$ cat src/rtl/snes_reader_pkg.sv
// rtl/snes_reader_pkg.sv - shared SNES reader types and button code constants
//
// Purpose: FSM state encoding, frame geometry and the 4-bit button codes
// that the grid controller consumes on its controller_in input.
// Ports: none (package).

package snes_reader_pkg;

  typedef enum logic [2:0] {
    ST_IDLE,
    ST_LATCH,
    ST_LOW,
    ST_HIGH,
    ST_DONE
  } state_t;

  // The pad shifts 16 bits per frame; only the first 12 are real buttons.
  localparam int NUM_BUTTONS = 12;
  localparam int NUM_BITS    = 16;

  localparam logic [3:0] BTN_NONE   = 4'd0;
  localparam logic [3:0] BTN_B      = 4'd1;
  localparam logic [3:0] BTN_Y      = 4'd2;
  localparam logic [3:0] BTN_SELECT = 4'd3;
  localparam logic [3:0] BTN_START  = 4'd4;
  localparam logic [3:0] BTN_UP     = 4'd5;
  localparam logic [3:0] BTN_DOWN   = 4'd6;
  localparam logic [3:0] BTN_LEFT   = 4'd7;
  localparam logic [3:0] BTN_RIGHT  = 4'd8;
  localparam logic [3:0] BTN_A      = 4'd9;
  localparam logic [3:0] BTN_X      = 4'd10;
  localparam logic [3:0] BTN_L      = 4'd11;
  localparam logic [3:0] BTN_R      = 4'd12;

  // Button codes are the 1-based mask bit position.
  function automatic logic [3:0] btn_code_of(input int idx);
    return 4'(idx + 1);
  endfunction

endpackage

$ cat src/rtl/snes_priority_enc.sv
// rtl/snes_priority_enc.sv - 12-bit button mask to 4-bit button code encoder
//
// Purpose: combinational priority encoder; the lowest-numbered pressed
// button wins, an empty mask yields BTN_NONE.
// Ports:
//   mask  in  12  pressed mask, 1 = pressed
//   code  out 4   1-based index of the lowest set bit, 0 when none

module snes_priority_enc
  import snes_reader_pkg::*;
(
  input  logic [NUM_BUTTONS-1:0] mask,
  output logic [3:0]             code
);

  // Scan from the top down so the lowest set bit is written last and wins.
  always_comb begin
    code = BTN_NONE;
    for (int i = NUM_BUTTONS - 1; i >= 0; i--) begin
      if (mask[i]) code = btn_code_of(i);
    end
  end

endmodule

$ cat src/rtl/snes_reader.sv
// rtl/snes_reader.sv - SNES controller poller producing a button mask and code
//
// Purpose: every POLL_CYCLES clocks, latch the pad, clock out 16 bits with a
// HALF_BIT-cycle half period, sample each bit at the end of its low phase
// and publish the 12 button bits plus a priority-encoded code.
// Optional feature: define SNES_READER_DEBOUNCE_EN to publish a mask only
// when two consecutive frames agree.
// Ports:
//   clk          in  1   system clock
//   reset        in  1   synchronous active-high reset
//   snes_data    in  1   pad serial data, active-low, asynchronous
//   snes_latch   out 1   pad latch pulse, active-high
//   snes_clk     out 1   pad shift clock, idles high
//   buttons      out 12  pressed mask (bit0=B .. bit11=R), 1 = pressed
//   button_code  out 4   1-based lowest pressed button, 0 = none
//   frame_valid  out 1   one-cycle pulse at the end of every frame

module snes_reader
  import snes_reader_pkg::*;
#(
  parameter int HALF_BIT    = 300,
  parameter int POLL_CYCLES = 833333
) (
  input  logic                   clk,
  input  logic                   reset,
  input  logic                   snes_data,
  output logic                   snes_latch,
  output logic                   snes_clk,
  output logic [NUM_BUTTONS-1:0] buttons,
  output logic [3:0]             button_code,
  output logic                   frame_valid
);

  localparam int POLL_W = $clog2(POLL_CYCLES);
  localparam int TMR_W  = $clog2(2 * HALF_BIT);

  localparam logic [POLL_W-1:0] POLL_LAST  = POLL_W'(POLL_CYCLES - 1);
  localparam logic [TMR_W-1:0]  HALF_LAST  = TMR_W'(HALF_BIT - 1);
  localparam logic [TMR_W-1:0]  LATCH_LAST = TMR_W'(2 * HALF_BIT - 1);
  localparam logic [3:0]        LAST_BIT   = 4'(NUM_BITS - 1);

  state_t                 state, state_next;
  logic [POLL_W-1:0]      poll_cnt;
  logic [TMR_W-1:0]       timer;
  logic [3:0]             bit_idx;
  logic                   data_meta, data_sync;
  logic [NUM_BUTTONS-1:0] frame_mask;
  logic [3:0]             frame_code;
  logic                   poll_wrap;
  logic                   half_end;

  assign poll_wrap = (poll_cnt == POLL_LAST);
  assign half_end  = (timer == HALF_LAST);

  always_ff @(posedge clk) begin
    if (reset) begin
      data_meta <= 1'b0;
      data_sync <= 1'b0;
    end else begin
      data_meta <= snes_data;
      data_sync <= data_meta;
    end
  end

  always_ff @(posedge clk) begin
    if (reset || poll_wrap) poll_cnt <= '0;
    else                    poll_cnt <= poll_cnt + 1'b1;
  end

  // State register.
  always_ff @(posedge clk) begin
    if (reset) state <= ST_IDLE;
    else       state <= state_next;
  end

  // Next-state logic.
  always_comb begin
    state_next = state;
    case (state)
      ST_IDLE:  if (poll_wrap) state_next = ST_LATCH;
      ST_LATCH: if (timer == LATCH_LAST) state_next = ST_LOW;
      ST_LOW:   if (half_end) state_next = ST_HIGH;
      ST_HIGH:  if (half_end) state_next = (bit_idx == LAST_BIT) ? ST_DONE : ST_LOW;
      ST_DONE:  state_next = ST_IDLE;
      default:  state_next = ST_IDLE;
    endcase
  end

  // Outputs are pure functions of the state.
  always_comb begin
    snes_latch  = (state == ST_LATCH);
    snes_clk    = (state != ST_LOW);
    frame_valid = (state == ST_DONE);
  end

  // Phase timer restarts on every state change so each phase counts from 0.
  always_ff @(posedge clk) begin
    if (reset || (state != state_next)) timer <= '0;
    else                                timer <= timer + 1'b1;
  end

  always_ff @(posedge clk) begin
    if (reset) begin
      bit_idx    <= '0;
      frame_mask <= '0;
    end else begin
      if (state == ST_LATCH) bit_idx <= '0;
      else if (state == ST_HIGH && half_end && bit_idx != LAST_BIT)
        bit_idx <= bit_idx + 1'b1;
      // Sample just before snes_clk rises; bits 12..15 are clocked but dropped.
      if (state == ST_LOW && half_end && bit_idx < 4'(NUM_BUTTONS))
        frame_mask[bit_idx] <= ~data_sync;
    end
  end

  snes_priority_enc u_enc (
    .mask (frame_mask),
    .code (frame_code)
  );

`ifdef SNES_READER_DEBOUNCE_EN
  logic [NUM_BUTTONS-1:0] candidate;

  always_ff @(posedge clk) begin
    if (reset) begin
      candidate   <= '0;
      buttons     <= '0;
      button_code <= BTN_NONE;
    end else if (state == ST_DONE) begin
      candidate <= frame_mask;
      if (frame_mask == candidate) begin
        buttons     <= frame_mask;
        button_code <= frame_code;
      end
    end
  end
`else
  always_ff @(posedge clk) begin
    if (reset) begin
      buttons     <= '0;
      button_code <= BTN_NONE;
    end else if (state == ST_DONE) begin
      buttons     <= frame_mask;
      button_code <= frame_code;
    end
  end
`endif

endmodule

$ cat config.mk
export PLATFORM = asap7
export DESIGN_NAME = snes_reader
export DESIGN_NICKNAME = d
export VERILOG_FILES = /design/src/rtl/snes_reader_pkg.sv /design/src/rtl/snes_priority_enc.sv /design/src/rtl/snes_reader.sv
export SDC_FILE = /design/constraint.sdc
export NUM_CORES = 1
export LEC_CHECK = 0
export BUFFER_PORTS_ARGS = -buffer_cell BUFx2_ASAP7_75t_R
export CAP_MARGIN = 25
export CELL_PAD_IN_SITES_DETAIL_PLACEMENT = 1
export CELL_PAD_IN_SITES_GLOBAL_PLACEMENT = 2
export CORE_MARGIN = 2
export CORE_UTILIZATION = 45
export CORNER = TC
export CTS_BUF_LIST = BUFx2_ASAP7_75t_R BUFx4_ASAP7_75t_R BUFx8_ASAP7_75t_R
export DETAILED_ROUTE_END_ITERATION = 7
export GPL_ROUTABILITY_DRIVEN = 0
export PLACE_DENSITY = 0.95
export SLEW_MARGIN = 20
export SYNTH_ARGS = -nofsm -noshare
export SYNTH_HDL_FRONTEND = slang
export SYNTH_SLANG_ARGS = --single-unit
$ cat constraint.sdc
# times in ps, capacitances in fF
create_clock -name clk -period 762 [get_ports clk]
set_input_delay 228.6 -clock clk [delete_from_list [all_inputs] [get_ports clk]]
set_output_delay 228.6 -clock clk [all_outputs]
set_load 2 [all_outputs]
==> metrics.yaml, run 1 <==
power:
  p_leak_nw: 46.72
  power_per_cell_area_nw_per_um2: 3529
  internal_power_component_uw: 130.1
  worst_supply_voltage_drop_on_vdd_mv: 0.9457
  net-switching-power_uw: 44.34
  power.share.sequential_pct: 60.7
  clkPwrFrac_pct: 36.8
  proportion_of_total_power_due_to_net_switching_pct: 25.41
  combPwrFrac_pct: 2.5
floorplanning:
  fp.dieW_um: 14.06
  boundaryPins: 22
  placementRows: 36
  dieHeight_um: 14.06
  floorplan.core_area_um2: 97.10
  dieArea_um2: 197.7
  start_util_pct: 46.91
clocking:
  cts_tree: "done"
  clk_transition_reported_paths_ps: 36
  cts_bufs_inserted: 9
  ctsRootBufferMaster: "BUFx2_ASAP7_75t_R"
  ctsResizeCount: 0
  cts.sink_count: 67
  htreeDepth: 3
  post-cts-setup-buffers: 0
  clk_path_buf_depth: 2
  post_cts_hold_buffer_count: 0
  worstSkewPairLatency_ps: 65
synthesis:
  yosys_warnings: 1
  avgSynthCellArea_um2: 0.1287
  synth_area_leaders: "DFFHQNx1_ASAP7_75t_R (43%), NAND2x1_ASAP7_75t_R (9.2%), OA211x2_ASAP7_75t_R (6.7%), AND3x1_ASAP7_75t_R (5.6%), INVx1_ASAP7_75t_R (3.9%)"
  syn_area_um2: 45.55
  ys_dominant_reg_cell: "DFFHQNx1_ASAP7_75t_R"
  synth_cell_type_count: 27
  postSynthCellCount: 354
  ys_seq_area_share_pct: 42.89
  synth_top_area_cell: "DFFHQNx1_ASAP7_75t_R"
  synth_top_area_share_pct: 42.89
  syn-num-nets: 357
  post-synth-top-count-cell: "DFFHQNx1_ASAP7_75t_R"
  synth.cells.most_frequent: "DFFHQNx1_ASAP7_75t_R (67), NAND2x1_ASAP7_75t_R (48), INVx1_ASAP7_75t_R (41)"
  synth_seq_cells: 67
  ys_async_sr_fraction_pct: 0
layout:
  drive_above_1_share_pct: 28.00
  area_growth_from_synthesis_to_layout_pct: 8.547
  final_nets: 373
  antennaDiodeCount: 0
detailed_routing:
  drt_iter0_drc: 149
  routed-via-count: 2983
  wl_m2_um: 347
  drt_pass_1_iters: 2
  vias_per_cell: 6.673
  final_routed_drc_violation_total: 0
  m3_wirelength_um: 395
  post_drt_wl_per_cell_um: 1.799
  routed_wl_um: 804
  ant_nets: 0
  dr_wl_m4_um: 47
hold_path:
  timing.hold.worst_endpoint: "data_sync"
  min-delay-path-class: "register to register"
  hold_path.startpoint: "data_meta"
  hold_path_depth: 1
grt:
  grt.total_usage_pct: 5.140
  global_route_wire_length_before_repair_um: 1334
  global_route.overflow_total: 0
  vias_in_the_first_global_route: 2875
  grt_start_max_net_pins: 33
placed_design:
  place.detailed.hpwl_um: 592.9
  detailedPlace.worstSlack_ps: 219.1
  placement.io_buffers: 21
timing:
  max_slew_margin_vs_limit_pct: 41.42
  hold_slack_ps: 50.47
  timing.fmax_mhz: 1628
  hold_violations: 0
  timing.final.crit_share_pct: 80.63
  setup_viol: 0
  finalSetupTns_ps: 0
  drv_slew: 0
  post-route-worst-setup-slack_ps: 147.6
  finalCriticalPeriod_ps: 614.4
  final.setup_skew_ps: 6.900
  tightestPinTransition_ps: 187.5
  grt_setup_unrepaired: "no"
flow_run:
  drv_cap: 0
setup_path:
  worst_setup_slack_for_register_to_register_paths_ps: 400
  worst_ep_arrival_time_ps: 386
  crit_type: "register to primary output"
  r2r_cells: 6
  timing.rr.end: "poll_cnt[19]"
  start_kind: "register"
  cp_data_required_time_ps: 533
  worst-path-max-fanout: 18
  worst_r2r_startpoint: "poll_cnt[0]"
  end_kind: "primary output"
run_status:
  outcome: "complete, no violations"
[state kept, by name, indices dropped and copies added (netlist names)]
register	cells
data_sync	1
timer	10
poll_cnt	20
button_code	4
frame_mask	12
buttons	12
data_meta	1
bit_idx	4
state	3
[worst max path at each step]
stage | start | to
after detailed placement | state[0] | frame_valid
after CTS | state[0] | frame_valid
after global routing | state[0] | frame_valid
final | state[0] | frame_valid
after global placement | state[0] | frame_valid
after floorplan | state[0] | frame_valid
[critical path, stage by stage, from the launching register on]
cell and delay (ps):
DFFHQNx1_ASAP7_75t_R 75, INVx1_ASAP7_75t_R 37, OR3x1_ASAP7_75t_R 70, INVx1_ASAP7_75t_R 90
BUFx2_ASAP7_75t_R 45
[cell type report]
| class | count | area (um^2) |
|---|---|---|
| fill | 687 | 47.66 |
| multi-input combinational | 230 | 23.04 |
| sequential | 67 | 19.54 |
| tap | 72 | 2.100 |
| inverter | 41 | 1.793 |
| timing repair buffer | 21 | 1.531 |
| clock buffer | 11 | 1.006 |
| clock inverter | 5 | 0.4374 |
[cell families (layout without fill, tap and decap cells)]
| family | Yosys count | count (layout) | synth area share [%] |
|---|---|---|---|
| XOR/XNOR | 9 | 9 | 3.169 |
| buffers and inverters | 57 | 78 | 6.530 |
| AO/OA/AOI/OAI | 53 | 53 | 13.09 |
| flip-flops | 67 | 67 | 42.89 |
| AND/OR/NAND/NOR | 168 | 168 | 34.31 |
[power by group through the flow]
| stage | Combinational, mW | Sequential, mW | Clock, mW |
|---|---|---|---|
| after global routing | 0.00472 | 0.106 | 0.0684 |
| after global placement | 0.00441 | 0.111 | 0 |
| after CTS | 0.00450 | 0.106 | 0.0649 |
| after floorplan | 0.00458 | 0.110 | 0 |
| after detailed placement | 0.00447 | 0.111 | 0 |
| final | 0.00442 | 0.106 | 0.0642 |
[cell usage in the layout, fill, tap and decap left out]
cell | Yosys | routed
AND2x2_ASAP7_75t_R | 16 | 16
AND2x4_ASAP7_75t_R | 1 | 1
AND3x1_ASAP7_75t_R | 29 | 29
AND4x1_ASAP7_75t_R | 12 | 12
AND5x1_ASAP7_75t_R | 5 | 5
AO21x1_ASAP7_75t_R | 7 | 7
AO32x1_ASAP7_75t_R | 1 | 1
AOI21x1_ASAP7_75t_R | 2 | 2
BUFx2_ASAP7_75t_R | 15 | 30
BUFx8_ASAP7_75t_R | 0 | 2
DFFHQNx1_ASAP7_75t_R | 67 | 67
INVx1_ASAP7_75t_R | 41 | 41
INVx3_ASAP7_75t_R | 0 | 2
INVx4_ASAP7_75t_R | 0 | 2
INVx6_ASAP7_75t_R | 0 | 1
NAND2x1_ASAP7_75t_R | 48 | 48
NAND3x1_ASAP7_75t_R | 2 | 2
NOR2x1_ASAP7_75t_R | 9 | 9
NOR3x1_ASAP7_75t_R | 1 | 1
OA211x2_ASAP7_75t_R | 26 | 26
OA21x2_ASAP7_75t_R | 5 | 5
OA22x2_ASAP7_75t_R | 1 | 1
OAI21x1_ASAP7_75t_R | 10 | 10
OAI22x1_ASAP7_75t_R | 1 | 1
OR2x2_ASAP7_75t_R | 10 | 10
OR3x1_ASAP7_75t_R | 15 | 15
OR4x1_ASAP7_75t_R | 17 | 17
OR5x1_ASAP7_75t_R | 3 | 3
XNOR2x2_ASAP7_75t_R | 4 | 4
XOR2x2_ASAP7_75t_R | 5 | 5
[through the flow]
step,std cells,cell area [um^2],total power [mW],util (%)
6_report,447,49.44,0.1745,50.92
5_1_grt,447,49.44,0.1791,50.92
4_1_cts,447,49.44,0.1752,50.92
3_5_place_dp,431,48.00,0.1151,49.43
3_3_place_gp,431,48.00,0.1150,49.43
2_1_floorplan,354,45.55,0.1146,-
[routing by layer]
| layer | share of wire, % | GRT usage (%) | vias to the layer above |
|---|---|---|---|
| M1 | - | - | 1252 |
| M2 | 43 | 11.40 | 1617 |
| M3 | 49 | 10.32 | 93 |
| M4 | 5.8 | 1.662 | 21 |
| M5 | 1.6 | 1.599 | 0 |
| M6 | 0 | 0 | 0 |
| M7 | 0 | 0 | - |
(Power assumes the default switching activity.)
==> run 2: changes to the inputs <==
--- a/config.mk
+++ b/config.mk
@@ -10,12 +10,12 @@
 export CELL_PAD_IN_SITES_DETAIL_PLACEMENT = 1
 export CELL_PAD_IN_SITES_GLOBAL_PLACEMENT = 2
 export CORE_MARGIN = 2
-export CORE_UTILIZATION = 45
+export CORE_UTILIZATION = 37
 export CORNER = TC
 export CTS_BUF_LIST = BUFx2_ASAP7_75t_R BUFx4_ASAP7_75t_R BUFx8_ASAP7_75t_R
 export DETAILED_ROUTE_END_ITERATION = 7
 export GPL_ROUTABILITY_DRIVEN = 0
-export PLACE_DENSITY = 0.95
+export PLACE_DENSITY = 0.85
 export SLEW_MARGIN = 20
 export SYNTH_ARGS = -nofsm -noshare
 export SYNTH_HDL_FRONTEND = slang
==> constraint.sdc (replaced) <==
# times in ps, capacitances in fF
create_clock -name clk -period 502 [get_ports clk]
set_input_delay 150.6 -clock clk [delete_from_list [all_inputs] [get_ports clk]]
set_output_delay 150.6 -clock clk [all_outputs]
set_load 2 [all_outputs]
==> metrics.yaml, run 2 (synthesis results as in run 1) <==
timing:
  hold_violations: 0  # unchanged
  grt_setup_unrepaired: "no"
  max_slew_margin_vs_limit_pct: 38.11  # -3.3 points
  finalSetupTns_ps: 0  # unchanged
  final.setup_skew_ps: 4.417  # -2.483 ps
  drv_slew: 0  # unchanged
  finalCriticalPeriod_ps: 451.1
  tightestPinTransition_ps: 198.0  # +10.59 ps
  setup_viol: 0  # unchanged
  timing.fmax_mhz: 2217
  timing.final.crit_share_pct: 89.86
setup_path:
  critical-path-top-delay-family: "buffers and inverters"
  cp_cell_sequence: "INVx1, OR3x1, INVx1, BUFx2"
  worst-path-buf-inv: 3  # unchanged
  r2r_cells: 6  # unchanged
  worst_path_largest_cell_delay_ps: 72  # -18 ps
  timing.rr.end: "poll_cnt[19]"
  worst_r2r_startpoint: "poll_cnt[0]"
  critical_path.slowest_cell: "DFFHQNx1_ASAP7_75t_R"
  cp_common_cell: "INVx1_ASAP7_75t_R"
  worst_setup_slack_for_register_to_register_paths_ps: 144  # -255 ps
  cp_data_required_time_ps: 351  # -182 ps
  worst_ep_arrival_time_ps: 301  # -85 ps
  start_kind: "register"
  crit_type: "register to primary output"
  end_kind: "primary output"
  worst-path-max-fanout: 12  # -6
layout:
  drive_above_1_share_pct: 28.19  # +0.19 points
  multi_input_area_um2: 23.04  # unchanged
  largest_register_ff_count: 20  # unchanged
  layout_commonest_cell: "DFFHQNx1_ASAP7_75t_R"
  biggestRegsByFlops: "poll_cnt x20, buttons x12, frame_mask x12"
  antennaDiodeCount: 0  # unchanged
  fillCellCount: 764  # +11%
  finalCoreUtilization_pct: 42.05  # -8.9 points
  area.sequential_um2: 19.54  # unchanged
  final_nets: 374  # +0.27%
  top_library_cells_by_usage_in_the_layout_fill_and_taps_aside: "DFFHQNx1_ASAP7_75t_R (67), NAND2x1_ASAP7_75t_R (48), INVx1_ASAP7_75t_R (41), AND3x1_ASAP7_75t_R (29), OA211x2_ASAP7_75t_R (26)"
  area_growth_from_synthesis_to_layout_pct: 9.827
  largest_register: "poll_cnt"
power:
  power_per_cell_area_nw_per_um2: 5573  # +58%
  p_leak_nw: 47.38  # +1.4%
  net-switching-power_uw: 66.71  # +50%
  proportion_of_total_power_due_to_net_switching_pct: 23.93  # -1.5 points
  internal_power_component_uw: 212.0  # +63%
  combPwrFrac_pct: 2.4  # about the same
  power.share.sequential_pct: 57.8  # -2.9 points
  worst_supply_voltage_drop_on_vdd_mv: 1.915  # +100%
  clkPwrFrac_pct: 39.8  # +3.0 points
detailed_routing:
  final_routed_drc_violation_total: 0  # unchanged
  post_drt_wl_per_cell_um: 1.796  # -0.14%
  vias_per_cell: 6.636  # -0.56%
  ant_nets: 0  # unchanged
  drt_pass_1_iters: 3  # +1
  drt_iter0_drc: 78  # -48%
  routed_wl_um: 819  # +1.9%
  routed-via-count: 3026  # +1.4%
clocking:
  clk_path_buf_depth: 2  # unchanged
  ctsRootBufferMaster: "BUFx4_ASAP7_75t_R"
  ctsResizeCount: 0  # unchanged
  cts_bufs_inserted: 9  # unchanged
  post-cts-setup-buffers: 0  # unchanged
  clk_transition_reported_paths_ps: 23  # -13 ps
  htreeDepth: 3  # unchanged
  cts.sink_count: 67  # unchanged
  cts_tree: "done"
  post_cts_hold_buffer_count: 0  # unchanged
  worstSkewPairLatency_ps: 64  # about the same
grt:
  grt_start_max_net_pins: 33  # unchanged
  global_route_wire_length_before_repair_um: 1346  # +0.90%
  grt.total_usage_pct: 4.480  # -0.66 points
  vias_in_the_first_global_route: 2864  # -0.38%
  global_route.overflow_total: 0  # unchanged
floorplanning:
  placementRows: 40  # +11%
  floorplan.core_area_um2: 119.0  # +23%
  fp.dieW_um: 15.10  # +7.4%
  dieHeight_um: 15.10  # +7.4%
  start_util_pct: 38.28  # -8.6 points
  dieArea_um2: 227.9  # +15%
  boundaryPins: 22  # unchanged
hold_path:
  timing.hold.worst_endpoint: "data_sync"
  min-delay-path-class: "register to register"
  hold_path_depth: 1  # unchanged
  hold_path.startpoint: "data_meta"
placed_design:
  placement.io_buffers: 21  # unchanged
  place.detailed.hpwl_um: 600.3  # +1.2%
flow_run:
  drv_cap: 0  # unchanged
run_status:
  outcome: "complete, no violations"
==> run 2: changes by cell type in the layout (fill, tap and decap cells not counted) <==
cell / before / now
BUFx2_ASAP7_75t_R: 30 / 21
INVx5_ASAP7_75t_R: 0 / 1
BUFx3_ASAP7_75t_R: 0 / 1
INVx4_ASAP7_75t_R: 2 / 1
INVx2_ASAP7_75t_R: 0 / 1
INVx3_ASAP7_75t_R: 2 / 1
BUFx4_ASAP7_75t_R: 0 / 9
==> run 2: worst max-delay path by stage <==
| stage | startpoint | endpoint | cells after the start |
|---|---|---|---|
| after global routing | state[0] | frame_valid | 4 |
| after detailed placement | state[0] | frame_valid | 4 |
| after floorplan | state[0] | frame_valid | 4 |
| after global placement | state[0] | frame_valid | 4 |
| final | state[0] | frame_valid | 4 |
| after CTS | state[0] | frame_valid | 4 |
==> run 2: layout make-up <==
type / count / share of cell area, %
clock buffer: 11 / 2.536
timing repair buffer: 22 / 3.235
inverter: 41 / 3.585
multi-input combinational: 230 / 46.05
tap: 80 / 4.663
clock inverter: 5 / 0.8744
sequential: 67 / 39.06
==> run 2: routing by layer <==
metal  up-vias  routed length (um)  global-route usage, %
M2        1665                 363                  9.798
M7           -                   0                      0
M6           0                   0                      0
M3          87                 387                  8.642
M5           0                  19                  1.762
M4          20                  48                  1.672
M1        1254                   -                      -
==> run 2: worst reg2reg max path, stage by stage (launching register included) <==
cell and delay [ps]:
DFFHQNx1_ASAP7_75t_R 72, OR5x1_ASAP7_75t_R 68, OR5x1_ASAP7_75t_R 77, OR4x1_ASAP7_75t_R 52
OR2x2_ASAP7_75t_R 29, XOR2x2_ASAP7_75t_R 34, AND2x4_ASAP7_75t_R 18
==> run 2: per-stage QoR <==
step	power (mW)	hold WS, ps	setup WS, ps	cells	instance area [um^2]
after global placement	0.1745	49.03	127.0	440	48.32
after detailed placement	0.1746	49.34	120.6	440	48.32
after global routing	0.2865	50.23	34.48	456	50.02
after floorplan	0.1739	47.69	127.0	354	45.55
final	0.2788	49.24	50.89	456	50.02
after CTS	0.2809	49.32	47.71	456	50.02
==> run 2: power by group through the flow <==
stage                     clock, mW  combinational [mW]  sequential, mW
final                         0.111             0.00677           0.161
after global routing          0.118             0.00712           0.161
after CTS                     0.113             0.00681           0.161
after detailed placement          0             0.00678           0.168
after global placement            0             0.00671           0.168
after floorplan                   0             0.00693           0.167
==> run 3: changes to the inputs <==
--- a/config.mk
+++ b/config.mk
@@ -6,7 +6,6 @@
 export NUM_CORES = 1
 export LEC_CHECK = 0
 export BUFFER_PORTS_ARGS = -buffer_cell BUFx2_ASAP7_75t_R
-export CAP_MARGIN = 25
 export CELL_PAD_IN_SITES_DETAIL_PLACEMENT = 1
 export CELL_PAD_IN_SITES_GLOBAL_PLACEMENT = 2
 export CORE_MARGIN = 2
@@ -15,7 +14,7 @@
 export CTS_BUF_LIST = BUFx2_ASAP7_75t_R BUFx4_ASAP7_75t_R BUFx8_ASAP7_75t_R
 export DETAILED_ROUTE_END_ITERATION = 7
 export GPL_ROUTABILITY_DRIVEN = 0
-export PLACE_DENSITY = 0.85
+export PLACE_DENSITY_LB_ADDON = 0.1
 export SLEW_MARGIN = 20
 export SYNTH_ARGS = -nofsm -noshare
 export SYNTH_HDL_FRONTEND = slang
==> metrics.yaml, run 3 (synthesis results as in run 1) <==
run_status:
  outcome: "complete, no violations"
placed_design:
  place.detailed.hpwl_um: 639.4  # +6.5%
  dpl-instance-area_um2: 48.41  # +0.18%
  placement.io_buffers: 21  # unchanged
timing:
  tightestPinTransition_ps: 187.5  # -10.56 ps
  setup_viol: 0  # unchanged
  timing.fmax_mhz: 2257  # +1.8%
  grt_setup_unrepaired: "no"
  hold_slack_ps: 46.05  # -3.185 ps
  hold_violations: 0  # unchanged
  final.setup_skew_ps: 4.050  # -0.3666 ps
  drv_slew: 0  # unchanged
  max_slew_margin_vs_limit_pct: 41.41  # +3.3 points
  finalSetupTns_ps: 0  # unchanged
  timing.final.crit_share_pct: 88.25  # -1.6 points
  finalCriticalPeriod_ps: 443.0  # -8.096 ps
hold_path:
  min-delay-path-class: "register to register"
  hold_path_depth: 1  # unchanged
detailed_routing:
  routed-via-count: 3023  # -0.099%
  drt_iter0_drc: 77  # -1.3%
  dr_wl_m4_um: 30  # -38%
  route.top_layer_used: "M5"
  wl_m2_um: 382  # +5.2%
  vias_per_cell: 6.615  # -0.32%
  m3_wirelength_um: 427  # +10%
  routed_wl_um: 865  # +5.6%
  post_drt_wl_per_cell_um: 1.893  # +5.4%
  ant_nets: 0  # unchanged
  final_routed_drc_violation_total: 0  # unchanged
  drt_pass_1_iters: 2  # -1
setup_path:
  worst_ep_arrival_time_ps: 292  # -8 ps
  end_kind: "primary output"
  cp_data_required_time_ps: 351  # about the same
  crit_type: "register to primary output"
  r2r_cells: 6  # unchanged
  worst-path-max-fanout: 18  # +6
  start_kind: "register"
  worst_setup_slack_for_register_to_register_paths_ps: 144  # about the same
power:
  proportion_of_total_power_due_to_net_switching_pct: 21.13  # -2.8 points
  combPwrFrac_pct: 2.4  # about the same
  net-switching-power_uw: 60.27  # -9.7%
  power_per_cell_area_nw_per_um2: 5677  # +1.9%
  worst_supply_voltage_drop_on_vdd_mv: 2.326  # +21%
  internal_power_component_uw: 224.9  # +6.0%
  p_leak_nw: 47.75  # +0.76%
  power.share.sequential_pct: 56.6  # -1.2 points
  clkPwrFrac_pct: 41.1  # +1.3 points
grt:
  global_route_wire_length_before_repair_um: 1410  # +4.8%
  global_route.overflow_total: 0  # unchanged
  grt_start_max_net_pins: 33  # unchanged
  grt.total_usage_pct: 4.787  # +0.31 points
  vias_in_the_first_global_route: 2889  # +0.87%
layout:
  largest_register_ff_count: 20  # unchanged
  multi_input_area_um2: 23.04  # unchanged
  layout_commonest_cell: "DFFHQNx1_ASAP7_75t_R"
  biggestRegsByFlops: "poll_cnt x20, buttons x12, frame_mask x12"
  largest_register: "poll_cnt"
  area_growth_from_synthesis_to_layout_pct: 10.28
  area.sequential_um2: 19.54  # unchanged
  fin_area_um2: 50.23  # +0.41%
  top_library_cells_by_usage_in_the_layout_fill_and_taps_aside: "DFFHQNx1_ASAP7_75t_R (67), NAND2x1_ASAP7_75t_R (48), INVx1_ASAP7_75t_R (41), AND3x1_ASAP7_75t_R (29), OA211x2_ASAP7_75t_R (26)"
  drive_above_1_share_pct: 28.38  # +0.19 points
  fillCellCount: 751  # -1.7%
  final_nets: 375  # +0.27%
  antennaDiodeCount: 0  # unchanged
clocking:
  post-cts-setup-buffers: 0  # unchanged
  worstSkewPairLatency_ps: 62  # about the same
  clk_transition_reported_paths_ps: 22  # about the same
  post_cts_hold_buffer_count: 0  # unchanged
  cts.sink_count: 67  # unchanged
  ctsResizeCount: 0  # unchanged
  cts_bufs_inserted: 9  # unchanged
  htreeDepth: 3  # unchanged
  clk_path_buf_depth: 2  # unchanged
  cts_tree: "done"
  ctsRootBufferMaster: "BUFx4_ASAP7_75t_R"
floorplanning:
  placementRows: 40  # unchanged
  dieHeight_um: 15.10  # unchanged
  boundaryPins: 22  # unchanged
  start_util_pct: 38.28  # unchanged
  dieArea_um2: 227.9  # unchanged
  floorplan.core_area_um2: 119.0  # unchanged
  fp.dieW_um: 15.10  # unchanged
flow_run:
  drv_cap: 0  # unchanged
## run 3: worst max-delay path, cell delays in order (launching register included)
cell                  delay (ps)
DFFHQNx1_ASAP7_75t_R          72
INVx1_ASAP7_75t_R             37
OR3x1_ASAP7_75t_R             41
INVx1_ASAP7_75t_R             11
BUFx3_ASAP7_75t_R             35
BUFx2_ASAP7_75t_R             32
## run 3: worst paths after layout
check / startpoint / end
min reg2reg: data_meta / data_sync
min: data_meta / data_sync
max: state[0] / frame_valid
max reg2reg: poll_cnt[0] / poll_cnt[19]
## run 3: cell type report
type	count	area share (%)
Inverter	41	3.570
Sequential cell	67	38.90
Clock inverter	1	0.1161
Tap cell	80	4.644
Multi-Input combinational cell	230	45.86
Clock buffer	15	3.512
Timing Repair Buffer	23	3.396
## run 3: metal layers
metal  track usage [%]  up-vias
M5               2.062        0
M2               10.49     1677
M1                   -     1256
M6                   0        0
M4               1.465       24
M7                   0        -
M3               9.335       66
## run 3: power by group through the flow
stage	Combinational, mW	Sequential [mW]	Clock, mW
2_1_floorplan	0.00693	0.167	0
3_3_place_gp	0.00678	0.168	0
3_5_place_dp	0.00686	0.168	0
4_1_cts	0.00685	0.161	0.120
5_1_grt	0.00719	0.161	0.125
6_report	0.00673	0.161	0.117
## run 3: through the flow
stage	std cells	utilization [%]	power [mW]	setup WS, ps
after floorplan	354	-	0.1739	127.0
after global placement	441	40.69	0.1746	129.1
after detailed placement	441	40.69	0.1747	125.6
after CTS	457	42.22	0.2879	53.51
after global routing	457	42.22	0.2932	39.28
final	457	42.22	0.2852	58.98
